### config.mk
export PLATFORM = ihp-sg13g2
export DESIGN_NAME = lif_stdp_neuron_n
export DESIGN_NICKNAME = d
export VERILOG_FILES = /design/src/rtl/lif_stdp_pkg.sv /design/src/rtl/stdp_synapse.sv /design/src/rtl/lif_stdp_neuron_n.sv
export SDC_FILE = /design/constraint.sdc
export NUM_CORES = 1
export LEC_CHECK = 0
export BUFFER_PORTS_ARGS = -buffer_cell sg13g2_buf_2
export CAP_MARGIN = 20
export CORE_MARGIN = 25
export CORE_UTILIZATION = 40
export CTS_CLUSTER_DIAMETER = 120
export DETAILED_ROUTE_END_ITERATION = 8
export HOLD_SLACK_MARGIN = 0.03
export SYNTH_ARGS = -nofsm -noshare
export SYNTH_HDL_FRONTEND = slang
export SYNTH_SLANG_ARGS = --single-unit
### constraint.sdc
create_clock -name clk -period 4.06 [get_ports clk]
set_input_delay 0.406 -clock clk [delete_from_list [all_inputs] [get_ports clk]]
set_output_delay 0.406 -clock clk [all_outputs]
set_load 0.02 [all_outputs]
### src/rtl/lif_stdp_pkg.sv
// Shared constants and saturating arithmetic helpers for the LIF/STDP neuron.
// Helpers operate on 32-bit operands; callers size-cast results back to their register width.
package lif_stdp_pkg;

  localparam int unsigned DEF_N_IN     = 4;
  localparam int unsigned DEF_W_W      = 6;
  localparam int unsigned DEF_V_W      = 8;
  localparam int unsigned DEF_V_TH     = 128;
  localparam int unsigned DEF_LEAK_SH  = 3;
  localparam int unsigned DEF_REFRAC   = 4;
  localparam int unsigned DEF_TRACE_W  = 3;
  localparam int unsigned DEF_W_INIT   = 16;
  localparam int unsigned DEF_LTP_STEP = 2;
  localparam int unsigned DEF_LTD_STEP = 1;

  function automatic logic [31:0] sat_add(input logic [31:0] a,
                                          input logic [31:0] b,
                                          input logic [31:0] max_val);
    logic [32:0] sum;
    sum = {1'b0, a} + {1'b0, b};
    if (sum > {1'b0, max_val}) return max_val;
    return sum[31:0];
  endfunction

  function automatic logic [31:0] sat_sub(input logic [31:0] a,
                                          input logic [31:0] b);
    return (a > b) ? (a - b) : 32'd0;
  endfunction

  // A spike reloads the trace to full scale; otherwise it decays by one toward zero.
  function automatic logic [31:0] trace_next(input logic        spk,
                                             input logic [31:0] trace,
                                             input logic [31:0] t_max);
    if (spk) return t_max;
    return (trace != 32'd0) ? (trace - 32'd1) : 32'd0;
  endfunction

endpackage

### src/rtl/stdp_synapse.sv
// One plastic synapse: weight register, presynaptic trace and pair-based LTP/LTD update.
module stdp_synapse
  import lif_stdp_pkg::*;
#(
  parameter int unsigned W_W      = DEF_W_W,
  parameter int unsigned TRACE_W  = DEF_TRACE_W,
  parameter int unsigned W_INIT   = DEF_W_INIT,
  parameter int unsigned LTP_STEP = DEF_LTP_STEP,
  parameter int unsigned LTD_STEP = DEF_LTD_STEP
) (
  input  logic           clk,
  input  logic           rst_n,
  input  logic           en,
  input  logic           learn_en,
  input  logic           pre_spk,
  input  logic           fire,
  input  logic           post_trace_nz,
  output logic [W_W-1:0] w
);

  localparam logic [31:0] W_MAX = (32'd1 << W_W) - 32'd1;
  localparam logic [31:0] T_MAX = (32'd1 << TRACE_W) - 32'd1;

  logic [TRACE_W-1:0] pre_trace;
  logic [TRACE_W-1:0] pre_trace_d;
  logic [W_W-1:0]     w_d;
  logic               ltp;
  logic               ltd;

  // A coincident pre and post spike is causal, so LTP takes priority over LTD.
  always_comb begin
    ltp         = learn_en && fire && (pre_spk || (pre_trace != '0));
    ltd         = learn_en && !fire && pre_spk && post_trace_nz;
    w_d         = w;
    if (ltp)
      w_d = W_W'(sat_add(32'(w), LTP_STEP, W_MAX));
    else if (ltd)
      w_d = W_W'(sat_sub(32'(w), LTD_STEP));
    pre_trace_d = TRACE_W'(trace_next(pre_spk, 32'(pre_trace), T_MAX));
  end

  always_ff @(posedge clk or negedge rst_n) begin
    if (!rst_n) begin
      w         <= W_W'(W_INIT);
      pre_trace <= '0;
    end else if (en) begin
      w         <= w_d;
      pre_trace <= pre_trace_d;
    end
  end

endmodule

### src/rtl/lif_stdp_neuron_n.sv
// Leaky integrate-and-fire neuron with N_IN plastic STDP synapses, bias current and refractory period.
// Membrane, refractory counter, post trace and current summation live here; weights live in the synapses.
module lif_stdp_neuron_n
  import lif_stdp_pkg::*;
#(
  parameter int unsigned N_IN     = DEF_N_IN,
  parameter int unsigned W_W      = DEF_W_W,
  parameter int unsigned V_W      = DEF_V_W,
  parameter int unsigned V_TH     = DEF_V_TH,
  parameter int unsigned LEAK_SH  = DEF_LEAK_SH,
  parameter int unsigned REFRAC   = DEF_REFRAC,
  parameter int unsigned TRACE_W  = DEF_TRACE_W,
  parameter int unsigned W_INIT   = DEF_W_INIT,
  parameter int unsigned LTP_STEP = DEF_LTP_STEP,
  parameter int unsigned LTD_STEP = DEF_LTD_STEP
) (
  input  logic                  clk,
  input  logic                  rst_n,
  input  logic                  en,
  input  logic                  learn_en,
  input  logic [N_IN-1:0]       pre_spk,
  input  logic [V_W-1:0]        ext_cur,
  output logic                  post_spk,
  output logic [V_W-1:0]        v_mem,
  output logic                  refrac,
  output logic [N_IN*W_W-1:0]   w_flat
);

  localparam int unsigned I_W  = ((V_W > W_W) ? V_W : W_W) + $clog2(N_IN) + 1;
  localparam int unsigned S_W  = I_W + 1;
  localparam int unsigned RC_W = (REFRAC > 0) ? $clog2(REFRAC + 1) : 1;

  localparam logic [S_W-1:0]  V_MAX_S = S_W'((64'd1 << V_W) - 64'd1);
  localparam logic [S_W-1:0]  V_TH_S  = S_W'(V_TH);
  localparam logic [31:0]     T_MAX   = (32'd1 << TRACE_W) - 32'd1;

  logic [W_W-1:0]     w_arr [N_IN];
  logic [I_W-1:0]     cur;
  logic [V_W-1:0]     v_leaked;
  logic [S_W-1:0]     v_sum;
  logic [V_W-1:0]     v_sat;
  logic               fire;
  logic               refractory;
  logic [RC_W-1:0]    rc;
  logic [TRACE_W-1:0] post_trace;
  logic               post_trace_nz;

  assign refractory    = (rc != '0);
  assign refrac        = refractory;
  assign post_trace_nz = (post_trace != '0);

  // Summation is wide enough that the bias plus every weight can never wrap.
  always_comb begin
    cur = I_W'(ext_cur);
    for (int i = 0; i < N_IN; i++) begin
      if (pre_spk[i]) cur = cur + I_W'(w_arr[i]);
    end
  end

  always_comb begin
    v_leaked = v_mem - (v_mem >> LEAK_SH);
    v_sum    = S_W'(v_leaked) + S_W'(cur);
    v_sat    = (v_sum > V_MAX_S) ? V_W'(V_MAX_S) : V_W'(v_sum);
    fire     = !refractory && (S_W'(v_sat) >= V_TH_S);
  end

  always_ff @(posedge clk or negedge rst_n) begin
    if (!rst_n) begin
      v_mem      <= '0;
      rc         <= '0;
      post_trace <= '0;
      post_spk   <= 1'b0;
    end else if (!en) begin
      post_spk <= 1'b0;
    end else begin
      post_spk   <= fire;
      post_trace <= TRACE_W'(trace_next(fire, 32'(post_trace), T_MAX));
      if (refractory) begin
        v_mem <= '0;
        rc    <= rc - RC_W'(1);
      end else if (fire) begin
        v_mem <= '0;
        rc    <= RC_W'(REFRAC);
      end else begin
        v_mem <= v_sat;
      end
    end
  end

  for (genvar i = 0; i < N_IN; i++) begin : g_syn
    stdp_synapse #(
      .W_W      (W_W),
      .TRACE_W  (TRACE_W),
      .W_INIT   (W_INIT),
      .LTP_STEP (LTP_STEP),
      .LTD_STEP (LTD_STEP)
    ) u_syn (
      .clk           (clk),
      .rst_n         (rst_n),
      .en            (en),
      .learn_en      (learn_en),
      .pre_spk       (pre_spk[i]),
      .fire          (fire),
      .post_trace_nz (post_trace_nz),
      .w             (w_arr[i])
    );
    assign w_flat[i*W_W +: W_W] = w_arr[i];
  end

endmodule

==> impl_metrics.csv, run 1 <==
group,metric,value,unit
die,io_pins,50,
synth,synth_comb_area_leader,"simple AND/OR/NAND/NOR gates",
sta,fin_hold_ws,0.302,ns
worst_setup_path,start_kind,"input pin",
die,fp.coreArea,23400,µm²
detailed_routing,ant_nets,0,
die,start_util,41.3,%
power_and_ir_drop,p_leak,0.851,µW
die,rows,40,
finish,final_cell_mix,"76 x nor2_1, 73 x buf_1, 72 x nand2_1, 71 x o21ai_1, 58 x buf_2",
sta,fin_crit,3.76,ns
worst_setup_path,crit_buf_inv,2,
detailed_routing,wl_per_cell,22.8,µm
finish,multi_input_area,6290,µm²
sta,worst_pin_slew,0.364,ns
worst_setup_path,endpoint_kind,"flop",
worst_setup_path,critPathTopFamily,"simple AND/OR/NAND/NOR gates",
sta,fin_setup_tns,0,ns
synth,synth_top_area_cell,"dfrbpq_1",
sta,drv_slew,0,
worst_setup_path,critPathKind,"input pin to flop",
global_routing,gr-usage-all-layers,6.11,%
synth,ys_seq_area_share,25.3,%
synth,yosys-top-cells-area,"dfrbpq_1 25%, mux2_1 6.8%, o21ai_1 6.7%",
sta,timing.final.crit_share,92.7,%
sta,hold_violations,0,
sta,fmax,266,MHz
detailed_routing,dr_total_vias,5295,
worst_setup_path,crit_fanout,8,
cts,cts.path.max_buffers,2,
die,num_tap_cells,0,
placement,place_congestion,0.495,
synth,syn_area_per_cell,12.5,µm²
detailed_routing,wl,19400,µm
job,maxCapViolCount,0,
finish,syn2layout_area_growth,6.72,%
synth,yosysTopAreaCellShare,25.3,%
global_routing,antenna_found_initial,0,
synth,syn-num-nets,791,
sta,drv_fanout,0,
finish,nets,864,
synth,syn_area,9670,µm²
cts,clock_latency,0.18,ns
die,die_x,206,µm
placement,dp_hpwl,15600,µm
synth,yosys.area_share.simple,30.9,%
worst_setup_path,cpMostUsedCell,"o21ai_1",
detailed_routing,drc,0,
power_and_ir_drop,cellPowerDensity,370,nW/µm²
sta,skew,0.00746,ns
finish,fillers,1536,
global_routing,grt_max_degree,9,
synth,syn-instance-count,775,
cts,clock_sinks,50,
finish,register_area,2450,µm²
global_routing,grt_overflow,0,
status,status,"finished, final reports clean",
power_and_ir_drop,ir_drop,20.5,mV
finish,drive_gt1_share,10.2,%
cts,cts.htree.levels,3,
finish,final_common_cell,"nor2_1",
global_routing,grt_pass1_wl,31000,µm
detailed_routing,via_per_inst,6.21,
synth,post_synth_xor_area_fraction,6.30,%
finish,antenna_cells,0,
synth,synth.area.mux_share,7.37,%
worst_setup_path,worst_ep_arrival_time,3.80,ns
global_routing,grt_pass1_vias,5199,
sta,setup-violations-final,0,
cts,cts_made_buffers,9,
sta,slew_headroom,85.5,%
worst_setup_path,slowest_delay,0.29,ns
worst_setup_path,cp_cell_sequence,"buf_2 > and2_2 > mux2_2 > and3_1 > nor3_1 > nand4_1 > xnor2_1 > xnor2_1 > mux2_1 > nor4_2 > xor2_1 > nor2_1 > o21ai_1 > nand2_2 > o21ai_1 > a21oi_1 > o21ai_1 > buf_1 > nand2_2 > nor2b_1 > a221oi_1 > a221oi_1",
worst_setup_path,required,4.10,ns
detailed_routing,drt_iter0_drc,263,
cts,cts_tree,"done",
synth,ys_types,39,
worst_setup_path,slowest_stage,"nor2b_1",
synth,ys_ff_latch,50,
detailed_routing,firstDrtPassIters,5,
placement,numPortBuffers,48,
cts,cts_root_buffer,"buf_8",
synth,synth_warnings,1,
worst_hold_path,hp-class,"flop to flop",
die,die_h,206,µm
die,dieArea,42200,µm²
synth,synth-compound-area-share,20.3,%
sta,rsz0062_at_grt,"false",
synth,ys.flop_type,"dfrbpq_1",
cts,path_clk_slew,0.03,ns
==> worst min-delay path, cell delays in order (launching register included) <==
cell      delay (ns)
dfrbpq_1        0.19
nand2_1         0.04
o21ai_1         0.04
==> cells in the mapped netlist (2+ instances only) <==
master	instances
xnor2_1	31
buf_1	43
and3_1	5
nand3_1	23
mux2_2	3
buf_8	6
buf_2	13
a21oi_1	42
nor4_1	12
inv_1	45
or4_1	4
or2_1	15
nor2_2	2
a22oi_1	28
nand2b_1	33
nand2_2	4
and2_1	17
nand2_1	72
xor2_1	11
and4_1	5
a221oi_1	13
nand3b_1	5
nand4_1	11
or3_1	2
o21ai_1	71
mux2_1	36
dfrbpq_1	50
nor2b_1	18
nor4_2	3
buf_4	8
a21o_1	33
nor2_1	76
nor3_1	29
==> power by group <==
part | switching [µW] | internal (µW) | total (µW)
Clock | 134 | 168 | 303
Sequential | 118 | 881 | 999
Combinational | 1420 | 1100 | 2520
Total | 1670 | 2150 | 3820
==> through the flow <==
stage,area [µm²],setup WS [ns],power [µW],utilization (%),instances
floorplan,9670,0.388,2990,-,775
global placement,9980,-0.0217,3470,42.6,828
detailed placement,9980,-0.0187,3490,42.6,828
CTS,10200,0.172,3800,43.6,843
global route,10300,0.00179,4140,44.0,852
finish,10300,0.297,3820,44.0,852
==> layer usage <==
| layer | vias to the layer above | GRT usage, % | wire length (µm) |
|---|---|---|---|
| Metal2 | 2349 | 14.8 | 10000 |
| Metal4 | 2 | 0.0628 | 717 |
| Metal1 | 2848 | - | - |
| Metal3 | 96 | 10.1 | 8620 |
| Metal5 | - | 0 | 32 |
==> area by class of cell <==
| cell class | count | area share [%] |
|---|---|---|
| inverters | 46 | 2.44 |
| clock buffers | 9 | 2.06 |
| tie cells | 1 | 0.0703 |
| clock inverters | 6 | 0.316 |
| multi-input cells | 608 | 60.9 |
| flip-flops and latches | 50 | 23.7 |
| repair buffers | 132 | 10.5 |
==> cell families (layout without fill, tap and decap cells) <==
kind of cell	after synthesis	count (layout)
compound gates	189	189
xor+xnor	42	42
buf+inv	116	193
flops	50	50
mux	39	39
other cells	1	1
simple gates	338	338
==> flip-flops by register name, summed over array words and instances (netlist names) <==
signal and cells:
post_spk 1, g_syn.u_syn.pre_trace 12, post_trace 3, v_mem 7
rc 3, g_syn.u_syn.w 24
==> path summary, 6_finish.rpt <==
| kind | to | start | cells past startpoint | slack, ns |
|---|---|---|---|---|
| setup / recovery | g_syn[3].u_syn.w[2] | ext_cur[0] | 22 | 0.30 |
| hold / removal | rc[0] | rc[0] | 2 | 0.30 |
| setup reg to reg | g_syn[3].u_syn.w[2] | g_syn[0].u_syn.w[0] | 21 | 0.41 |
| hold reg to reg | rc[0] | rc[0] | 2 | 0.30 |
| max in group asynchronous | v_mem[4] | rst_n | 4 | 2.76 |
| min in group asynchronous | g_syn[1].u_syn.w[1] | rst_n | 1 | 0.46 |
==> what timing repair did <==
item,CTS,global route
hold buffers,0,0
setup buffers,0,9
endpoints found under the setup margin,0,23
endpoints found under the hold margin,0,0
gates resized for setup,0,7
Power figures use the tool's default switching activity.
==> inputs of run 2 (changes only) <==
CORE_MARGIN = default   (was 25)
CTS_BUF_LIST = sg13g2_buf_16   (was default)
clock period = 4.6 ns   (was 4.06 ns; I/O delays follow)
==> impl_metrics.csv, run 2 (synthesis results as in run 1) <==
group,metric,value,unit
finish,nets,841,
power_and_ir_drop,cellPowerDensity,335,nW/µm²
placement,numPortBuffers,48,
sta,skew,0.00367,ns
cts,cts_hold_buf,0,
worst_setup_path,r2r-start,"g_syn[0].u_syn.w[0]",
job,maxCapViolCount,0,
cts,cts_root_buffer,"buf_16",
global_routing,gr-usage-all-layers,7.00,%
detailed_routing,dr_total_vias,5345,
detailed_routing,wl_per_cell,22.8,µm
detailed_routing,via_per_inst,6.45,
cts,path_clk_slew,0.03,ns
cts,cts.path.max_buffers,2,
finish,final_area,10300,µm²
placement,place_congestion,0.496,
finish,reg_top3,"g_syn.u_syn.w (24), g_syn.u_syn.pre_trace (12), v_mem (7)",
worst_setup_path,crit_fanout,8,
sta,drv_fanout,0,
die,die_h,191,µm
finish,fillers,1517,
worst_setup_path,critPathKind,"input pin to flop",
sta,hold_violations,0,
die,fp.coreArea,23400,µm²
detailed_routing,drc,0,
finish,regMostFlops,"g_syn.u_syn.w",
worst_setup_path,slowest_delay,0.48,ns
worst_setup_path,required,4.65,ns
cts,clock_latency,0.17,ns
worst_setup_path,cp-endpoint,"g_syn[3].u_syn.w[1]",
finish,largest_reg_flops,24,
worst_setup_path,regToRegSetupSlack,0.44,ns
finish,final_common_cell,"nor2_1",
worst_setup_path,cp_cell_sequence,"buf_2 > and2_2 > mux2_2 > xor2_1 > o21ai_1 > a21o_1 > mux2_1 > a221oi_1 > nand4_1 > nand2_2 > mux2_1 > nand4_1 > xnor2_1 > o21ai_1 > nand3_1 > a21oi_1 > o21ai_1 > a221oi_1 > buf_1 > nand4_1 > o21ai_1 > mux2_1",
detailed_routing,dr_wl_metal4,780,µm
placement,dp_hpwl,15200,µm
cts,clock_sinks,50,
power_and_ir_drop,power.total,3450,µW
worst_hold_path,hp-class,"flop to flop",
worst_setup_path,cpMostUsedCell,"o21ai_1",
global_routing,antenna_found_initial,0,
sta,drv_slew,0,
detailed_routing,ant_nets,0,
status,status,"finished, final reports clean",
global_routing,grt_overflow,0,
worst_setup_path,reg2regPathDepth,21,
finish,final_cell_mix,"76 x nor2_1, 72 x nand2_1, 71 x o21ai_1, 57 x buf_1, 52 x buf_2",
detailed_routing,metal2Wirelength,9610,µm
sta,rsz0062_at_grt,"true",
global_routing,grt_max_degree,9,
detailed_routing,firstDrtPassIters,5,
sta,setup-violations-final,0,
worst_setup_path,endpoint_kind,"flop",
detailed_routing,drt_iter0_drc,315,
power_and_ir_drop,ir_drop,11.3,mV
die,io_pins,50,
die,rows,40,
finish,syn2layout_area_growth,6.60,%
sta,worst_pin_slew,0.492,ns
sta,slew_headroom,80.4,%
finish,drive_gt1_share,9.41,%
worst_setup_path,slowest_stage,"a221oi_1",
placement,dpl-instance-area,9840,µm²
global_routing,grt_pass1_wl,30500,µm
sta,timing.final.crit_share,92.1,%
cts,cts_tree,"done",
die,num_tap_cells,0,
sta,fmax,236,MHz
detailed_routing,wl,18900,µm
worst_setup_path,worst_ep_arrival_time,4.28,ns
worst_setup_path,start_kind,"input pin",
cts,cts.htree.levels,3,
sta,fin_crit,4.23,ns
die,dieArea,36300,µm²
power_and_ir_drop,p_leak,0.855,µW
cts,cts_made_buffers,9,
global_routing,grt_pass1_vias,5094,
die,die_x,191,µm
worst_setup_path,startpoint,"ext_cur[0]",
worst_setup_path,r2r_end,"g_syn[3].u_syn.w[1]",
detailed_routing,dr_wl_metal3,8520,µm
die,start_util,41.3,%
sta,fin_hold_ws,0.293,ns
finish,antenna_cells,0,
==> run 2: changes by cell type in the layout (fill, tap and decap cells not counted) <==
cell	change
buf_8	-10
buf_16	+9
a21o_1	+1
buf_2	-6
a21o_2	-1
nor4_1	+1
buf_1	-16
nor4_2	-1
==> run 2: metal layers <==
| layer | up-vias | GRT usage, % | share of wire (%) |
|---|---|---|---|
| Metal5 | - | 0 | 0.016 |
| Metal4 | 2 | 0.0983 | 4.1 |
| Metal3 | 134 | 11.5 | 45 |
| Metal2 | 2414 | 17.0 | 51 |
| Metal1 | 2795 | - | - |
==> run 2: repair_timing <==
item                       4_1_cts  5_1_grt
resized for setup                0        0
setup endpoints to repair        0        4
setup buffers                    0        4
==> run 2: report_power, final <==
| group | switching (µW) | total [µW] | internal (µW) |
|---|---|---|---|
| Combinational | 1240 | 2140 | 906 |
| Clock | 140 | 429 | 288 |
| Sequential | 101 | 880 | 779 |
==> run 2: through the flow <==
step	cells	TNS, ns	utilization [%]	setup slack, ns
after floorplan	775	0	-	0.874
after global placement	810	0	42.0	0.293
after detailed placement	810	0	42.0	0.255
after CTS	825	0	43.9	0.438
after global routing	829	-0.00112	44.0	-0.00112
final	829	0	44.0	0.365
==> run 2: critical path: cells and delay by family <==
kind / cells / cell delay, ns
AOI/OAI and AO/OA: 8 / 1.68
xor gates and xnor gates: 2 / 0.32
buffers and inverters: 2 / 0.31
muxes: 4 / 0.64
and+or+nand+nor: 6 / 0.89
==> run 2: cell type report <==
class / count / area (µm²) / share of cell area, %
Clock inverter: 6 / 32.7 / 0.317
Clock buffer: 9 / 408 / 3.96
Multi-Input combinational cell: 608 / 6280 / 60.9
Inverter: 46 / 252 / 2.45
Sequential cell: 50 / 2450 / 23.8
Tie cell: 1 / 7.26 / 0.0704
Timing Repair Buffer: 109 / 885 / 8.59
==> run 2: worst min-delay path by stage <==
stage	to	depth (start not counted)	slack (ns)	startpoint
floorplan	rc[0]	2	0.27	rc[0]
global placement	rc[0]	2	0.29	rc[0]
CTS	rc[0]	2	0.30	rc[0]
finish	rc[0]	2	0.29	rc[0]
global route	rc[0]	2	0.33	rc[0]
detailed placement	rc[0]	2	0.29	rc[0]
==> inputs of run 3 (changes only) <==
SLEW_MARGIN = 15   (was default)
SYNTH_HIERARCHICAL = 1   (was default)
TNS_END_PERCENT = 5   (was default)
==> impl_metrics.csv, run 3 <==
group,metric,value,unit
status,status,"finished, final reports clean",
die,rows,43,
sta,worst_pin_slew,0.386,ns
finish,drive_gt1_share,11.0,%
cts,cts_tree,"done",
power_and_ir_drop,seqPwrFrac,23.3,%
synth,ys_ff_latch,50,
synth,syn-instance-count,879,
cts,cts.htree.levels,3,
synth,syn-num-nets,895,
sta,worst_slack,0.333,ns
power_and_ir_drop,cellPowerDensity,322,nW/µm²
cts,clock_latency,0.17,ns
die,fp.coreArea,26800,µm²
detailed_routing,via_per_inst,6.41,
detailed_routing,ant_nets,0,
sta,fmax,234,MHz
job,maxCapViolCount,0,
finish,reg_top3,"g_syn.u_syn/w (24), g_syn.u_syn/pre_trace (12), v_mem (7)",
synth,synth_warnings,7,
synth,syn_area_per_cell,12.4,µm²
synth,syn_area,10900,µm²
global_routing,antenna_found_initial,0,
worst_setup_path,worst_ep_arrival_time,4.31,ns
worst_hold_path,hp-class,"flop to flop",
die,start_util,40.8,%
worst_setup_path,cpMostUsedCell,"buf_2",
worst_setup_path,slowest_stage,"a221oi_1",
finish,largest_reg_flops,24,
power_and_ir_drop,p_int,2120,µW
global_routing,grt_overflow,0,
worst_setup_path,critPathTopFamily,"simple AND/OR/NAND/NOR gates",
worst_setup_path,crit_buf_inv,7,
cts,clock_sinks,50,
worst_setup_path,endpoint_kind,"flop",
power_and_ir_drop,p_sw_share,43.7,%
worst_setup_path,start_kind,"input pin",
sta,rsz0062_at_grt,"false",
global_routing,gr-usage-all-layers,7.28,%
sta,fin_crit,4.27,ns
die,num_tap_cells,0,
synth,yosys-top-cells-area,"dfrbpq_1 22%, a21oi_1 7.4%, o21ai_1 5.9%",
die,io_pins,50,
finish,antenna_cells,0,
global_routing,grt_pass1_vias,6109,
synth,yosys-top-cells-count,"89 x a21oi_1, 84 x nand2_1, 71 x o21ai_1",
placement,place_congestion,0.471,
synth,synth_top_area_cell,"dfrbpq_1",
placement,dp_hpwl,17300,µm
finish,final_cell_mix,"89 x a21oi_1, 84 x nand2_1, 83 x buf_1, 71 x o21ai_1",
sta,slew_headroom,84.6,%
die,die_h,200,µm
worst_setup_path,crit_fanout,8,
sta,drv_slew,0,
power_and_ir_drop,p_leak,0.980,µW
worst_setup_path,critPathKind,"input pin to flop",
detailed_routing,metal2Wirelength,11800,µm
synth,ys_types,41,
worst_setup_path,required,4.65,ns
sta,timing.final.crit_share,92.8,%
synth,yosysMostFrequentCell,"a21oi_1",
detailed_routing,dr_wl_metal4,521,µm
power_and_ir_drop,pwr-share-comb,65.4,%
detailed_routing,wl_per_cell,22.1,µm
detailed_routing,drc,0,
cts,cts_root_buffer,"buf_16",
detailed_routing,dr_total_vias,6248,
power_and_ir_drop,ir_drop,4.30,mV
power_and_ir_drop,pwr-share-clk,11.3,%
sta,setup-violations-final,0,
finish,final_common_cell,"a21oi_1",
cts,cts.path.max_buffers,2,
placement,numPortBuffers,48,
detailed_routing,dr_wl_metal3,9190,µm
global_routing,grt_pass1_wl,35800,µm
detailed_routing,firstDrtPassIters,4,
synth,ys_seq_area_share,22.4,%
die,die_x,200,µm
detailed_routing,drt_iter0_drc,292,
finish,regMostFlops,"g_syn.u_syn/w",
worst_setup_path,slowest_delay,0.35,ns
global_routing,grt_max_degree,9,
cts,path_clk_slew,0.03,ns
synth,yosysTopAreaCellShare,22.4,%
placement,pre_cts_ws,0.0381,ns
synth,ys.flop_type,"dfrbpq_1",
sta,drv_fanout,0,
power_and_ir_drop,p_switching,1650,µW
finish,nets,986,
finish,syn2layout_area_growth,7.44,%
sta,hold_violations,0,
sta,fin_setup_tns,0,ns
sta,skew,0.00880,ns
detailed_routing,wl,21500,µm
die,dieArea,40100,µm²
cts,cts_made_buffers,9,
[run 3: cell types whose count changed in the layout (fill, tap and decap cells not counted), moves of 9 or more]
cell	previous run	this run
nand2_1	72	84
a21oi_1	42	89
nor2_1	76	54
buf_1	57	83
nand4_1	11	32
a22oi_1	28	15
nand3_1	23	39
mux2_1	36	23
nor3_1	29	38
and2_1	17	26
[run 3: what timing repair did]
| item | CTS | global route |
|---|---|---|
| resized for setup | 0 | 1 |
| endpoints found under the setup margin | 0 | 22 |
| hold buffers | 0 | 0 |
| hold endpoints to repair | 0 | 0 |
| setup buffers | 0 | 7 |
[run 3: per-stage QoR]
step | cell area, µm² | power [µW] | std cells | utilization, % | hold slack [ns]
final | 11700 | 3770 | 974 | 43.8 | 0.309
after global routing | 11700 | 4090 | 974 | 43.8 | 0.326
after CTS | 11700 | 3750 | 967 | 43.6 | 0.308
after detailed placement | 11200 | 3310 | 952 | 42.0 | 0.301
after global placement | 11200 | 3290 | 952 | 42.0 | 0.293
after floorplan | 10900 | 2860 | 879 | - | 0.278
[run 3: path summary, 6_finish.rpt]
check,startpoint,to,slack (ns),depth (start not counted)
setup / recovery,pre_spk[0],g_syn[1].u_syn/w[4],0.33,28
hold / removal,rc[2],rc[2],0.31,2
setup reg to reg,g_syn[0].u_syn/w[0],g_syn[1].u_syn/w[4],0.42,28
hold reg to reg,rc[2],rc[2],0.31,2
max in group asynchronous,rst_n,g_syn[0].u_syn/w[1],3.09,5
min in group asynchronous,rst_n,v_mem[6],0.53,1
[run 3: logic make-up after synthesis]
| group | synth area share (%) |
|---|---|
| multiplexers | 5.28 |
| AND/OR/NAND/NOR | 37.6 |
| other | 0.0665 |
| buffers and inverters | 9.12 |
| flip-flops | 22.4 |
| XOR/XNOR | 5.32 |
| AO/OA/AOI/OAI | 20.2 |
[run 3: layout make-up]
cell class                      count  area [µm²]
Clock buffer                        9         408
Clock inverter                      6        32.7
Fill cell                        1743       15000
Inverter                           49         267
Multi-Input combinational cell    721        7470
Sequential cell                    50        2450
Tie cell                            1        7.26
Timing Repair Buffer              138        1100
[run 3: worst reg2reg max path, delay by kind of cell (launching register included)]
family	cells	stage delay, ns
buffers and inverters	7	0.87
flip-flops	1	0.21
AO/OA/AOI/OAI	4	0.76
AND/OR/NAND/NOR	14	1.73
multiplexers	2	0.39
XOR/XNOR	1	0.13
[run 3: per-layer routing]
layer / global-route usage, % / part of all wire [%] / vias to the layer above
Metal2: 18.4 / 55 / 2808
Metal5: 0 / 0 / -
Metal1: - / - / 3325
Metal3: 11.4 / 43 / 115
Metal4: 0.0664 / 2.4 / 0
[run 3: power groups by stage]
stage          Sequential, µW  Combinational, µW  Clock (µW)
4_1_cts                   880               2430         435
3_3_place_gp              882               2400           0
6_report                  878               2470         428
2_1_floorplan             934               1930           0
3_5_place_dp              884               2420           0
5_1_grt                   899               2740         449
